File: config.mk
export PLATFORM = asap7
export DESIGN_NAME = fifo_rd_drain_flat
export DESIGN_NICKNAME = d
export VERILOG_FILES = /design/src/rtl/fifo_rd_drain_if.sv /design/src/rtl/fifo_rd_drain.sv /design/src/flat_wrapper.sv
export SDC_FILE = /design/constraint.sdc
export NUM_CORES = 1
export LEC_CHECK = 0
export BUFFER_PORTS_ARGS = -buffer_cell BUFx2_ASAP7_75t_R
export CAP_MARGIN = 20
export CORE_MARGIN = 1
export CORE_UTILIZATION = 25
export CORNER = BC
export DETAILED_ROUTE_END_ITERATION = 6
export GPL_TIMING_DRIVEN = 0
export PLACE_DENSITY = 0.54
export SETUP_SLACK_MARGIN = 50.0
export SYNTH_ARGS = -nofsm -noshare
export SYNTH_HDL_FRONTEND = slang
export SYNTH_SLANG_ARGS = --single-unit
export TNS_END_PERCENT = 20
File: constraint.sdc
# times in ps, capacitances in fF
create_clock -name R_CLK -period 130 [get_ports R_CLK]
set_input_delay 19.5 -clock R_CLK [delete_from_list [all_inputs] [get_ports R_CLK]]
set_output_delay 19.5 -clock R_CLK [all_outputs]
set_load 10 [all_outputs]
File: src/rtl/fifo_rd_drain_if.sv
// fifo_rd_drain_if: the FIFO read port and UART TX request signals that the
// drain block uses to move words from the FIFO into the transmitter.
//
// Handshake rules:
//   FIFO side : RD_DATA is valid whenever RD_EMPTY=0. The FIFO pops the
//               current word on the R_CLK edge where RD_INC=1. RD_INC is
//               never high while RD_EMPTY=1.
//   UART side : TX_VALID is a one-cycle request with TX_DATA stable in that
//               cycle. The transmitter accepts the word by raising TX_BUSY
//               and drops TX_BUSY when it is done.
//
// Signals:
//   RD_EMPTY  FIFO empty flag            (slave -> master)
//   RD_DATA   FIFO word at read address  (slave -> master)
//   RD_INC    pop strobe                 (master -> slave)
//   TX_BUSY   UART TX busy               (slave -> master)
//   TX_DATA   word presented to UART TX  (master -> slave)
//   TX_VALID  one-cycle TX request       (master -> slave)
// Modports: master = drain block, slave = FIFO read port plus UART TX.
interface fifo_rd_drain_if #(
  parameter int DATA_WIDTH = 8
);
  logic                  RD_EMPTY;
  logic [DATA_WIDTH-1:0] RD_DATA;
  logic                  RD_INC;
  logic                  TX_BUSY;
  logic [DATA_WIDTH-1:0] TX_DATA;
  logic                  TX_VALID;

  modport master (
    input  RD_EMPTY, RD_DATA, TX_BUSY,
    output RD_INC, TX_DATA, TX_VALID
  );

  modport slave (
    output RD_EMPTY, RD_DATA, TX_BUSY,
    input  RD_INC, TX_DATA, TX_VALID
  );
endinterface

File: src/rtl/fifo_rd_drain.sv
// fifo_rd_drain: read-domain consumer of the asynchronous FIFO. Pops one word
// at a time and hands it to the UART transmitter through the valid/busy
// handshake described in fifo_rd_drain_if.
//
// Optional feature macro: FIFO_RD_DRAIN_TIMEOUT_EN
//   defined   : WAIT_BUSY aborts to IDLE after BUSY_TIMEOUT cycles without
//               TX_BUSY, setting the sticky TX_ERR flag; the word is dropped.
//   undefined : WAIT_BUSY waits indefinitely and TX_ERR is tied to 0.
//
// Ports:
//   R_CLK       read-domain clock, rising edge
//   R_RST_n     asynchronous active-low reset
//   DRAIN_EN    permits new pops, sampled only in IDLE
//   bus         fifo_rd_drain_if.master (FIFO read port + UART TX request)
//   DRAIN_BUSY  registered, high in any state other than IDLE
//   TX_ERR      sticky handshake-timeout flag
//   DBG_STATE   current FSM state (IDLE=0, SEND=1, WAIT_BUSY=2, WAIT_DONE=3)
module fifo_rd_drain #(
  parameter int DATA_WIDTH   = 8,
  parameter int BUSY_TIMEOUT = 8
) (
  input  logic                  R_CLK,
  input  logic                  R_RST_n,
  input  logic                  DRAIN_EN,
  fifo_rd_drain_if.master       bus,
  output logic                  DRAIN_BUSY,
  output logic                  TX_ERR,
  output logic [1:0]            DBG_STATE
);

  if ((BUSY_TIMEOUT < 2) || (BUSY_TIMEOUT > 255)) begin : g_bad_timeout
    $error("fifo_rd_drain: BUSY_TIMEOUT must be within 2..255");
  end

  typedef enum logic [1:0] {
    IDLE      = 2'd0,
    SEND      = 2'd1,
    WAIT_BUSY = 2'd2,
    WAIT_DONE = 2'd3
  } state_t;

  state_t                state_q, state_nx;
  logic                  pop_ok;
  logic                  rd_inc;
  logic [DATA_WIDTH-1:0] tx_data_q;
  logic                  tx_valid_q;
  logic                  drain_busy_q;

`ifdef FIFO_RD_DRAIN_TIMEOUT_EN
  logic [7:0]            to_cnt_q;
  logic                  to_hit;
  logic                  tx_err_q;
`endif

  assign pop_ok = DRAIN_EN & ~bus.RD_EMPTY & ~bus.TX_BUSY;

  always_comb begin
    state_nx = state_q;
    rd_inc   = 1'b0;
`ifdef FIFO_RD_DRAIN_TIMEOUT_EN
    to_hit   = 1'b0;
`endif
    case (state_q)
      IDLE: begin
        if (pop_ok) begin
          rd_inc   = 1'b1;
          state_nx = SEND;
        end
      end
      SEND: begin
        // TX_BUSY is deliberately ignored here; WAIT_BUSY sees it next cycle.
        state_nx = WAIT_BUSY;
      end
      WAIT_BUSY: begin
        if (bus.TX_BUSY) begin
          state_nx = WAIT_DONE;
`ifdef FIFO_RD_DRAIN_TIMEOUT_EN
        end else if (to_cnt_q == 8'(BUSY_TIMEOUT - 1)) begin
          // This cycle's increment would make the count reach BUSY_TIMEOUT.
          to_hit   = 1'b1;
          state_nx = IDLE;
`endif
        end
      end
      WAIT_DONE: begin
        if (!bus.TX_BUSY) state_nx = IDLE;
      end
      default: state_nx = IDLE;
    endcase
  end

  // Gated by reset so no pop reaches the FIFO while the block is held.
  assign bus.RD_INC = rd_inc & R_RST_n;

  always_ff @(posedge R_CLK or negedge R_RST_n) begin
    if (!R_RST_n) begin
      state_q      <= IDLE;
      tx_data_q    <= '0;
      tx_valid_q   <= 1'b0;
      drain_busy_q <= 1'b0;
    end else begin
      state_q      <= state_nx;
      tx_valid_q   <= rd_inc;
      drain_busy_q <= (state_nx != IDLE);
      if (rd_inc) tx_data_q <= bus.RD_DATA;
    end
  end

`ifdef FIFO_RD_DRAIN_TIMEOUT_EN
  // Held at zero outside WAIT_BUSY, so it starts from zero on every entry.
  always_ff @(posedge R_CLK or negedge R_RST_n) begin
    if (!R_RST_n) begin
      to_cnt_q <= '0;
      tx_err_q <= 1'b0;
    end else begin
      if (state_q != WAIT_BUSY) to_cnt_q <= '0;
      else if (!bus.TX_BUSY)    to_cnt_q <= to_cnt_q + 8'd1;
      if (to_hit) tx_err_q <= 1'b1;
    end
  end

  assign TX_ERR = tx_err_q;
`else
  assign TX_ERR = 1'b0;
`endif

  assign bus.TX_DATA  = tx_data_q;
  assign bus.TX_VALID = tx_valid_q;
  assign DRAIN_BUSY   = drain_busy_q;
  assign DBG_STATE    = state_q;

endmodule

File: src/flat_wrapper.sv
// flat-port wrapper written by rule: the top's interface ports become plain ports
module fifo_rd_drain_flat 
#(
  parameter int DATA_WIDTH   = 8,
  parameter int BUSY_TIMEOUT = 8
)
  (R_CLK, R_RST_n, DRAIN_EN, DRAIN_BUSY, TX_ERR, DBG_STATE, bus_RD_EMPTY, bus_RD_DATA, bus_TX_BUSY, bus_RD_INC, bus_TX_DATA, bus_TX_VALID);
  fifo_rd_drain_if #(.DATA_WIDTH(DATA_WIDTH)) bus_i ();
  input  logic R_CLK;
  input  logic R_RST_n;
  input  logic DRAIN_EN;
  output logic DRAIN_BUSY;
  output logic TX_ERR;
  output logic [1:0] DBG_STATE;
  input wire logic [$bits(bus_i.RD_EMPTY)-1:0] bus_RD_EMPTY;
  input wire logic [$bits(bus_i.RD_DATA)-1:0] bus_RD_DATA;
  input wire logic [$bits(bus_i.TX_BUSY)-1:0] bus_TX_BUSY;
  output wire logic [$bits(bus_i.RD_INC)-1:0] bus_RD_INC;
  output wire logic [$bits(bus_i.TX_DATA)-1:0] bus_TX_DATA;
  output wire logic [$bits(bus_i.TX_VALID)-1:0] bus_TX_VALID;
  assign bus_i.RD_EMPTY = bus_RD_EMPTY;
  assign bus_i.RD_DATA = bus_RD_DATA;
  assign bus_i.TX_BUSY = bus_TX_BUSY;
  assign bus_RD_INC = bus_i.RD_INC;
  assign bus_TX_DATA = bus_i.TX_DATA;
  assign bus_TX_VALID = bus_i.TX_VALID;
  fifo_rd_drain #(.DATA_WIDTH(DATA_WIDTH), .BUSY_TIMEOUT(BUSY_TIMEOUT)) u_core (.R_CLK(R_CLK), .R_RST_n(R_RST_n), .DRAIN_EN(DRAIN_EN), .bus(bus_i), .DRAIN_BUSY(DRAIN_BUSY), .TX_ERR(TX_ERR), .DBG_STATE(DBG_STATE));
endmodule
After elaboration in Yosys (flattened, before gate mapping). Index checks and enable logic that the tools add are counted.

Register bits: 12. Input bits: 13. Word-level logic and storage cells: 20.

Eq/ne operators: 3. Multiplexer cells: 6. Bitwise logic cells: 5. Reduce and logical (&&, ||, !) cells: 2.

Operators with widths (number): $pmux 2 s4 (1); $mux 2 (3); $eq 2x2->1 const B (2); $and 1x1->1 (3); $eq 2x1->1 const B (1); $logic_not 2->1 (1); $mux 1 (2); $not 1->1 (2); $reduce_bool 2->1 (1).

Depth between registers and ports, before layout. Gate-level depths: netlist of run 1.

Word-level depth: 6. Depth in mapped cells: 4.

Worst setup path before layout of run 1. OpenSTA, ideal clock, no wires.

Path type: register -> register. Start point: register u_core.state_q[1] (netlist: u_core.DBG_STATE[1]). End point: register u_core.drain_busy_q (netlist: u_core.DRAIN_BUSY). Setup time: 14.7 ps. Arrival time: 132.6 ps. Setup slack: -17.3 ps. Cell stages (with the launch flop): 4. Buffers on the path: 0. Clock period less this slack: 147.3 ps. Cell sequence: DFFASRHQNx1 -> INVx1 -> OA21x2 -> OR2x4.

Longest elaborated chain between the ends: 3. Elaborated cells on any way between the ends: 9. Classes of those cells: eq/ne: 3; mux: 4; reduce/logical: 2.

RTL lines: start, declared (line fifo_rd_drain.sv:42) `state_t state_q, state_nx;`; start signal, assigned (line fifo_rd_drain.sv:102) `state_q <= state_nx;`; $eq 2x2->1, or another cell as far along (line fifo_rd_drain.sv:63) `case (state_q)`; $pmux 2 s4 (*) (line fifo_rd_drain.sv:63); named net u_core.state_nx[1] (line fifo_rd_drain.sv:42); $reduce_bool 2->1 (*) (line fifo_rd_drain.sv:104) `drain_busy_q <= (state_nx != IDLE);`; end signal, assigned (line fifo_rd_drain.sv:104); end, declared (line fifo_rd_drain.sv:47) `logic drain_busy_q;`.

The timed path passes the listed nets; every way through them passes the cells marked *. A chain may end at the register's enable or synchronous reset.

Final worst setup path of run 1.
Start point: register u_core.state_q[0] (netlist: u_core.DBG_STATE[0]). End point: output port bus_RD_INC.

Longest elaborated chain between the ends: 3.

RTL lines: $logic_not 2->1 (line fifo_rd_drain.sv:63); $mux 1 (line fifo_rd_drain.sv:63); named net u_core.rd_inc (line fifo_rd_drain.sv:44) `logic rd_inc;`; $and 1x1->1 (line fifo_rd_drain.sv:93) `assign bus.RD_INC = rd_inc & R_RST_n;`; end, declared (line flat_wrapper.sv:18) `output wire logic [$bits(bus_i.RD_INC)-1:0] bus_RD_INC;`.

The timed path passes the listed nets, and every way through them passes these cells.

==> impl_metrics.tcl, run 1 <==
set metrics [dict create \
    die-area_um2 60.6 \
    netlist-cell-type-count 16 \
    wl_per_cell_um 1.29 \
    fin_total_pwr_mw 0.939 \
    worst_hold_slack_ps 3.15 \
    num_vias 660 \
    core-area_um2 32.5 \
    cp.required_ps 111 \
    fill_cells 183 \
    worst-setup-path-type "flip-flop to output port" \
    grt_usage_pct 4.19 \
    synth_top_area_cell "DFFASRHQNx1" \
    syn_area_per_cell_um2 0.155 \
    reg2reg_depth 4 \
    grt_use_m3_pct 7.87 \
    power.leakage_nw 7.04 \
    synthCells 54 \
    grt_pass1_vias 724 \
    p_switching_mw 0.423 \
    fin_worst_skew_ps 2.03 \
    grt_start_max_net_pins 13 \
    clock_latency_ps 31 \
    die_h_um 7.79 \
    startpoint "u_core.DBG_STATE[0]$_DFF_PN0_" \
    via_per_inst 4.62 \
    r2r_start "u_core.DBG_STATE[0]$_DFF_PN0_" \
    power_density_nw_per_um2 69000 \
    grt_overflow 0 \
    drive_above_1_share_pct 54.5 \
    firstDrtPassIters 2 \
    violations "setup timing" \
    use_m2_pct 7.70 \
    crit_fanout 2 \
    routed_wl_um 184 \
    final.setup.tns_ps -150 \
    ys_seq_area_share_pct 54.4 \
    synth.area.top_cells "DFFASRHQNx1 (54%), OR5x1 (11%), OA21x2 (11%)" \
    placedCellCount 132 \
    ant_nets 0 \
    finalCriticalPeriod_ps 172 \
    diodes 0 \
    max_freq_mhz 5820 \
    synth.top_cell.area_share_pct 54.4 \
    cts_buffers 3 \
    cts_tree "done" \
    power.internal_mw 0.516 \
    crit_end "bus_RD_INC" \
    setup_viol 12 \
    cts.sinks 12 \
    seqPwrFrac_pct 27.0 \
    nets 115 \
    fin_ws_ps -41.8 \
    syn_area_um2 8.37 \
    swShare_pct 45.1 \
    synth_seq_cells 12 \
    status "finished, violations left" \
    portBuffers 25 \
    layout.cells.non_filler 143 \
    yosys_warnings 1 \
    pre_cts_slack_ps -31.4 \
    maxCapViolCount 0 \
    clock-root-buffer "BUFx2" \
    io_pins 27 \
    gp_congestion 0.498 \
    m4_usage_pct 2.59 \
    clkTransAtPathRegs_ps 18 \
    combPwrFrac_pct 60.8 \
    grt_pass1_wl_um 302 \
    cp.arrival_ps 152 \
    drv_slew 0 \
    drcViolationCount 0 \
    power_frac_clock_pct 12.2 \
    cts_buffer_depth 2 \
    globalRoute.busiestLayer "M3" \
    h-tree-depth 1 \
    period_share_pct 132 \
    r2r_slack_ps -12 \
    tightest_slew_ps 40.9 \
    die-width_um 7.79 \
    drt_iter0_markers 4 \
    crit_path_start_kind "flip-flop" \
    endpoint_kind "output port" \
    synthToLayoutAreaGrowth_pct 62.5 \
    hold_violations 0 \
    dp_hpwl_um 131 \
    rsz0062_at_grt "yes" \
    slew_headroom_pct 87.2 \
    std_cell_rows 21 \
    worstReg2RegEnd "u_core.bus.TX_DATA[5]$_DFFE_PN0P_" \
    start_util_pct 25.8 \
    hp-class "input port to asynchronous set/reset pin" \
    vdd_drop_max_v 0.0225 \
]
through the flow:
step / area [um2] / util [%]
5_1_grt: 13.6 / 41.9
2_1_floorplan: 8.88 / -
4_1_cts: 13.6 / 41.9
6_report: 13.6 / 41.9
3_5_place_dp: 11.9 / 36.7
3_3_place_gp: 11.9 / 36.7
what timing repair did:
item                                    CTS  global route
resized for setup                        29             0
hold buffers                              1             0
setup buffers                             6             0
endpoints found under the setup margin   25            25
pin swaps                                 2             0
endpoints found under the hold margin    12             0
registers in the layout (all words and copies together), names as in the netlist:
signal               count
u_core.bus.TX_DATA       8
u_core.DBG_STATE         2
u_core.DRAIN_BUSY        1
u_core.bus.TX_VALID      1
power by group through the flow:
stage / logic, mW / clock network (mW) / registers, mW
after detailed placement: 0.474 / 0 / 0.264
after global routing: 0.588 / 0.119 / 0.256
after global placement: 0.474 / 0 / 0.264
after floorplan: 0.376 / 0 / 0.261
final: 0.571 / 0.114 / 0.253
after CTS: 0.575 / 0.115 / 0.253
cell usage after synthesis, drive strengths merged:
library cell  number
TIEHI              1
AND2               1
OA21               9
OR3                1
OR2                1
OR5                8
NAND2              1
AO21               1
INV               14
DFFASRHQN         12
BUF                3
AND5               1
TIELO              1
worst max-delay path, cell delays in order, from the launching register on:
cell and delay (ps):
DFFASRHQNx1 46, AND5x2 32, BUFx12f 14, AND2x4 13, BUFx6f 15
placed cells by master (no fill, tap or decap):
master       netlist  routed
BUFx3              1      14
TIEHIx1            1      12
INVx2              2       1
OR3x1              1       1
OA21x2             9       9
TIELOx1            1       1
OR5x1              8       8
BUFx12f            1       1
NAND2x2            0       1
BUFx8              0       1
OR2x6              0       1
BUFx2              1      17
AND5x2             1       1
BUFx6f             0       6
INVx4              0       1
AO21x1             1       1
INVx3              0       1
AND2x4             1       1
INVx1             12      11
DFFASRHQNx1       12      12
worst min path at each step:
stage	cells after the start	startpoint	endpoint
2_1_floorplan	0	R_RST_n	u_core.DBG_STATE[0]$_DFF_PN0_
3_3_place_gp	1	R_RST_n	u_core.DBG_STATE[0]$_DFF_PN0_
3_5_place_dp	1	R_RST_n	u_core.DBG_STATE[0]$_DFF_PN0_
4_1_cts	2	R_RST_n	u_core.DBG_STATE[0]$_DFF_PN0_
5_1_grt	2	R_RST_n	u_core.DBG_STATE[0]$_DFF_PN0_
6_report	2	R_RST_n	u_core.DBG_STATE[0]$_DFF_PN0_
metal layers:
| metal | part of all wire (%) | wire length (um) |
|---|---|---|
| M3 | 44 | 81 |
| M2 | 36 | 67 |
| M6 | 0 | 0 |
| M5 | 7.1 | 13 |
| M4 | 11 | 21 |
| M7 | 0 | 0 |
layout make-up:
| cell class | count | area [um2] | area share, % |
|---|---|---|---|
| plain buffers | 3 | 0.423 | 3.11 |
| clock buffers | 4 | 0.394 | 2.89 |
| inverters | 14 | 0.700 | 5.14 |
| multi-input cells | 23 | 2.78 | 20.5 |
| flip-flops and latches | 12 | 4.55 | 33.4 |
| well taps | 42 | 1.22 | 9.00 |
| tie cells | 13 | 0.569 | 4.18 |
| repair buffers | 32 | 2.96 | 21.8 |
logic make-up after synthesis:
| family | synth area share, % |
|---|---|
| compound gates | 12.0 |
| buf+inv | 12.7 |
| flops | 54.4 |
| other cells | 1.05 |
| simple gates | 19.9 |
Note: power is estimated with default switching activity, not from simulation.
==> run 2, diff against run 1 <==
CELL_PAD_IN_SITES_DETAIL_PLACEMENT = 1   (was default)
CELL_PAD_IN_SITES_GLOBAL_PLACEMENT = 1   (was default)
PLACE_DENSITY = 0.64   (was 0.54)
==> impl_metrics.tcl, run 2 (synthesis results as in run 1) <==
set metrics [dict create \
    m2_length_um 58 \
    synthToLayoutAreaGrowth_pct 63.4 \
    status "finished, violations left" \
    grt_overflow 0 \
    fin_total_pwr_mw 0.931 \
    cts_buffers 3 \
    crit_fanout 3 \
    layout.cells.most_common_list "BUFx2 (18), DFFASRHQNx1 (12), TIEHIx1 (12)" \
    power_density_nw_per_um2 68100 \
    clkTransAtPathRegs_ps 16 \
    cts.sinks 12 \
    wl_m3_um 88 \
    fin_ws_ps -43.3 \
    grt_pass1_vias 725 \
    startpoint "u_core.DBG_STATE[0]$_DFF_PN0_" \
    rsz0062_at_grt "yes" \
    clock_latency_ps 30 \
    final_common_cell "BUFx2" \
    clock-root-buffer "BUFx2" \
    cpMostUsedCell "BUFx12f" \
    crit_buf_inv 2 \
    cp.arrival_ps 154 \
    period_share_pct 133 \
    dp_hpwl_um 141 \
    endpoint_kind "output port" \
    firstDrtPassIters 2 \
    die-width_um 7.79 \
    tightest_slew_ps 39.6 \
    cts_tree "done" \
    ant_nets 0 \
    worst-setup-path-type "flip-flop to output port" \
    path_cells "AND5x2 > BUFx12f > AND2x4 > BUFx12f" \
    h-tree-depth 1 \
    cp.required_ps 111 \
    m4WireLength_um 22 \
    core-area_um2 32.5 \
    drt_iter0_markers 23 \
    std_cell_rows 21 \
    maxCapViolCount 0 \
    r2r_start "u_core.DBG_STATE[0]$_DFF_PN0_" \
    drive_above_1_share_pct 54.0 \
    die-area_um2 60.6 \
    setup_viol 13 \
    crit_path_start_kind "flip-flop" \
    max_freq_mhz 5770 \
    drv_slew 0 \
    portBuffers 25 \
    start_util_pct 25.8 \
    grt_start_max_net_pins 13 \
    slew_headroom_pct 87.6 \
    cpPeakStageDelay_ps 46 \
    grt_pass1_wl_um 300 \
    vdd_drop_max_v 0.0223 \
    routed_wl_um 189 \
    diodes 0 \
    hold_violations 0 \
    cp_top_family "simple AND/OR/NAND/NOR gates" \
    nets 114 \
    hp-class "input port to asynchronous set/reset pin" \
    via_per_inst 4.85 \
    fin_worst_skew_ps 1.02 \
    grt_usage_pct 4.21 \
    wl_per_cell_um 1.33 \
    fin_util_pct 42.1 \
    violations "setup timing" \
    die_h_um 7.79 \
    critPathSlowestCell "DFFASRHQNx1" \
    io_pins 27 \
    power.leakage_nw 7.19 \
    num_vias 688 \
    drcViolationCount 0 \
    gp_congestion 0.472 \
    largest_reg_flops 8 \
    fill_cells 211 \
    finalCriticalPeriod_ps 173 \
    cts_buffer_depth 2 \
]
run 2: cell count changes in the layout (fill, tap and decap cells not counted):
cell / change
BUFx12f: +1
BUFx2: +1
BUFx3: -4
BUFx6f: +1
OR2x4: +1
OR2x6: -1
run 2: metrics by stage:
| step | TNS [ps] | hold slack [ps] | std cells | setup WS, ps | instance area (um2) |
|---|---|---|---|---|---|
| 6_report | -201 | 3.22 | 142 | -43.3 | 13.7 |
| 5_1_grt | -239 | 4.59 | 142 | -47.9 | 13.7 |
| 4_1_cts | -146 | 4.12 | 141 | -43.8 | 13.4 |
| 3_5_place_dp | -79.1 | 23.7 | 132 | -32.7 | 11.9 |
| 3_3_place_gp | -71.6 | 24.1 | 132 | -32.1 | 11.9 |
| 2_1_floorplan | -10.6 | 2.60 | 65 | -9.59 | 8.88 |
run 2: final cells by class:
class / instances / area, um2 / share of cell area (%)
Inverter: 14 / 0.700 / 5.12
Clock buffer: 4 / 0.394 / 2.88
Tie cell: 13 / 0.569 / 4.16
Timing Repair Buffer: 31 / 3.09 / 22.6
Buffer: 3 / 0.423 / 3.09
Multi-Input combinational cell: 23 / 2.73 / 19.9
Sequential cell: 12 / 4.55 / 33.3
Tap cell: 42 / 1.22 / 8.96
run 2: report_power, final:
part | switching (mW) | internal, mW
sequential | 0.0229 | 0.231
combinational | 0.353 | 0.214
clock | 0.0449 | 0.0653
run 2: per-layer routing:
layer	GRT usage [%]	part of all wire, %	vias up
M4	2.73	12	21
M7	0	0	-
M3	7.70	47	56
M2	7.62	31	352
M5	3.05	10	0
M6	0	0	0
M1	-	-	259
run 2: worst paths after layout:
check / to / slack [ps] / cells past startpoint
max: bus_RD_INC / -43 / 4
min: u_core.bus.TX_DATA[1]$_DFFE_PN0P_ / 3 / 2
max reg2reg: u_core.bus.TX_DATA[5]$_DFFE_PN0P_ / -19 / 5
min reg2reg: u_core.bus.TX_DATA[0]$_DFFE_PN0P_ / 49 / 2
max in group asynchronous: u_core.bus.TX_DATA[4]$_DFFE_PN0P_ / 114 / 2
min in group R_CLK: u_core.DBG_STATE[0]$_DFF_PN0_ / 21 / 3
run 2: what timing repair did:
| action | in CTS | in global routing |
|---|---|---|
| setup endpoints to repair | 25 | 25 |
| setup buffers | 4 | 1 |
| gates cloned | 0 | 0 |
| pin swaps | 3 | 0 |
| hold endpoints to repair | 12 | 0 |
| resized for setup | 24 | 8 |
| hold buffers | 1 | 0 |
run 2: worst reg2reg max path, stage delays in order (launching register included):
cell and delay, ps:
DFFASRHQNx1 46, AND5x2 34, BUFx12f 15, BUFx3 12, BUFx6f 13, OA21x2 17
==> run 3, diff against run 2 <==
SETUP_SLACK_MARGIN = 20.0   (was 50.0)
==> impl_metrics.tcl, run 3 (synthesis results as in run 1) <==
set metrics [dict create \
    fin_ws_ps -42.4 \
    tightest_slew_ps 39.7 \
    cpMostUsedCell "BUFx12f" \
    period_share_pct 133 \
    grt_usage_pct 4.18 \
    layout.cells.non_filler 143 \
    power.internal_mw 0.524 \
    portBuffers 25 \
    layout.cells.most_common_list "BUFx2 (17), BUFx3 (14), DFFASRHQNx1 (12), TIEHIx1 (12), INVx1 (11)" \
    worst_hold_slack_ps 2.29 \
    grt_pass1_wl_um 303 \
    diodes 0 \
    final_common_cell "BUFx2" \
    crit_path_start_kind "flip-flop" \
    slew_headroom_pct 87.6 \
    ant_nets 0 \
    nets 115 \
    combPwrFrac_pct 61.4 \
    placed_area_um2 11.9 \
    fin_worst_skew_ps 1.11 \
    core-area_um2 32.5 \
    placedCellCount 132 \
    startpoint "u_core.DBG_STATE[0]$_DFF_PN0_" \
    synthToLayoutAreaGrowth_pct 65.3 \
    setup_viol 12 \
    p_switching_mw 0.425 \
    maxCapViolCount 0 \
    via_per_inst 4.45 \
    h-tree-depth 1 \
    rsz0062_at_grt "yes" \
    power_density_nw_per_um2 68600 \
    start_util_pct 25.8 \
    crit_fanout 2 \
    finalCriticalPeriod_ps 172 \
    drcViolationCount 0 \
    cp.required_ps 111 \
    fin_util_pct 42.6 \
    power_frac_clock_pct 11.9 \
    grt_overflow 0 \
    io_pins 27 \
    endpoint_kind "output port" \
    die-area_um2 60.6 \
    routed_wl_um 183 \
    grt_start_max_net_pins 13 \
    vdd_drop_max_v 0.0241 \
    drv_slew 0 \
    hold_violations 0 \
    cts_buffers 3 \
    clock-root-buffer "BUFx2" \
    swShare_pct 44.8 \
    cts_tree "done" \
    die-width_um 7.79 \
    worst-setup-path-type "flip-flop to output port" \
    std_cell_rows 21 \
    cp.arrival_ps 153 \
    drt_iter0_markers 8 \
    clkTransAtPathRegs_ps 17 \
    path_cells "AND5x2 > BUFx12f > AND2x4 > BUFx12f" \
    final.setup.tns_ps -157 \
    fin_total_pwr_mw 0.949 \
    grt_pass1_vias 701 \
    max_freq_mhz 5800 \
    stdcell_area_um2 13.8 \
    wl_per_cell_um 1.28 \
    seqPwrFrac_pct 26.7 \
    firstDrtPassIters 3 \
    clock_latency_ps 30 \
    gp_congestion 0.471 \
    crit_buf_inv 2 \
    hp-class "input port to asynchronous set/reset pin" \
    cts.sinks 12 \
    num_vias 636 \
    cp_top_family "flip-flops" \
    cts_buffer_depth 2 \
    status "finished, violations left" \
    die_h_um 7.79 \
    largest_reg_flops 8 \
    dp_hpwl_um 136 \
    power.leakage_nw 7.37 \
    pre_cts_slack_ps -32.7 \
    critPathSlowestCell "DFFASRHQNx1" \
    violations "setup timing" \
    r2r_start "u_core.DBG_STATE[0]$_DFF_PN0_" \
    cpPeakStageDelay_ps 47 \
    drive_above_1_share_pct 54.5 \
]
## run 3: repair_timing
action | in CTS | in global routing
gates resized for setup | 31 | 1
pin swaps | 2 | 1
hold buffers | 1 | 0
hold endpoints to repair | 12 | 0
setup endpoints to repair | 24 | 25
setup buffers | 6 | 0
## run 3: path summary, 6_finish.rpt
path	end	slack, ps	cells past startpoint
min	u_core.bus.TX_DATA[2]$_DFFE_PN0P_	2	2
min reg2reg	u_core.bus.TX_DATA[1]$_DFFE_PN0P_	49	2
max	bus_RD_INC	-42	4
min in group R_CLK	u_core.DBG_STATE[0]$_DFF_PN0_	20	3
max reg2reg	u_core.bus.TX_DATA[2]$_DFFE_PN0P_	-12	4
max in group asynchronous	u_core.DRAIN_BUSY$_DFF_PN0_	114	2
## run 3: cell type report
cell class              count  area [um2]
multi-input cells          23        2.78
flip-flops and latches     12        4.55
repair buffers             32        3.19
fillers                   222        18.6
inverters                  14       0.700
tie cells                  13       0.569
plain buffers               3       0.423
well taps                  42        1.22
clock buffers               4       0.394
## run 3: power groups by stage
stage / logic [mW] / clock network [mW] / registers, mW
floorplan: 0.376 / 0 / 0.261
global placement: 0.472 / 0 / 0.263
detailed placement: 0.474 / 0 / 0.264
CTS: 0.576 / 0.114 / 0.254
global route: 0.600 / 0.120 / 0.255
finish: 0.583 / 0.113 / 0.254
## run 3: per-layer routing
metal | routed length (um) | part of all wire, % | GRT usage (%) | vias up
M7 | 0 | 0 | 0 | -
M5 | 17 | 9.3 | 2.83 | 0
M4 | 18 | 9.8 | 2.24 | 18
M1 | - | - | - | 261
M6 | 0 | 0 | 0 | 0
M3 | 77 | 42 | 7.49 | 35
M2 | 70 | 38 | 8.31 | 322
## run 3: worst reg2reg max path, delay by kind of cell (launching register included)
family          cells  stage delay [ps]
compound gates      1               19
flops               1               47
simple gates        1               33
buf+inv             2               32
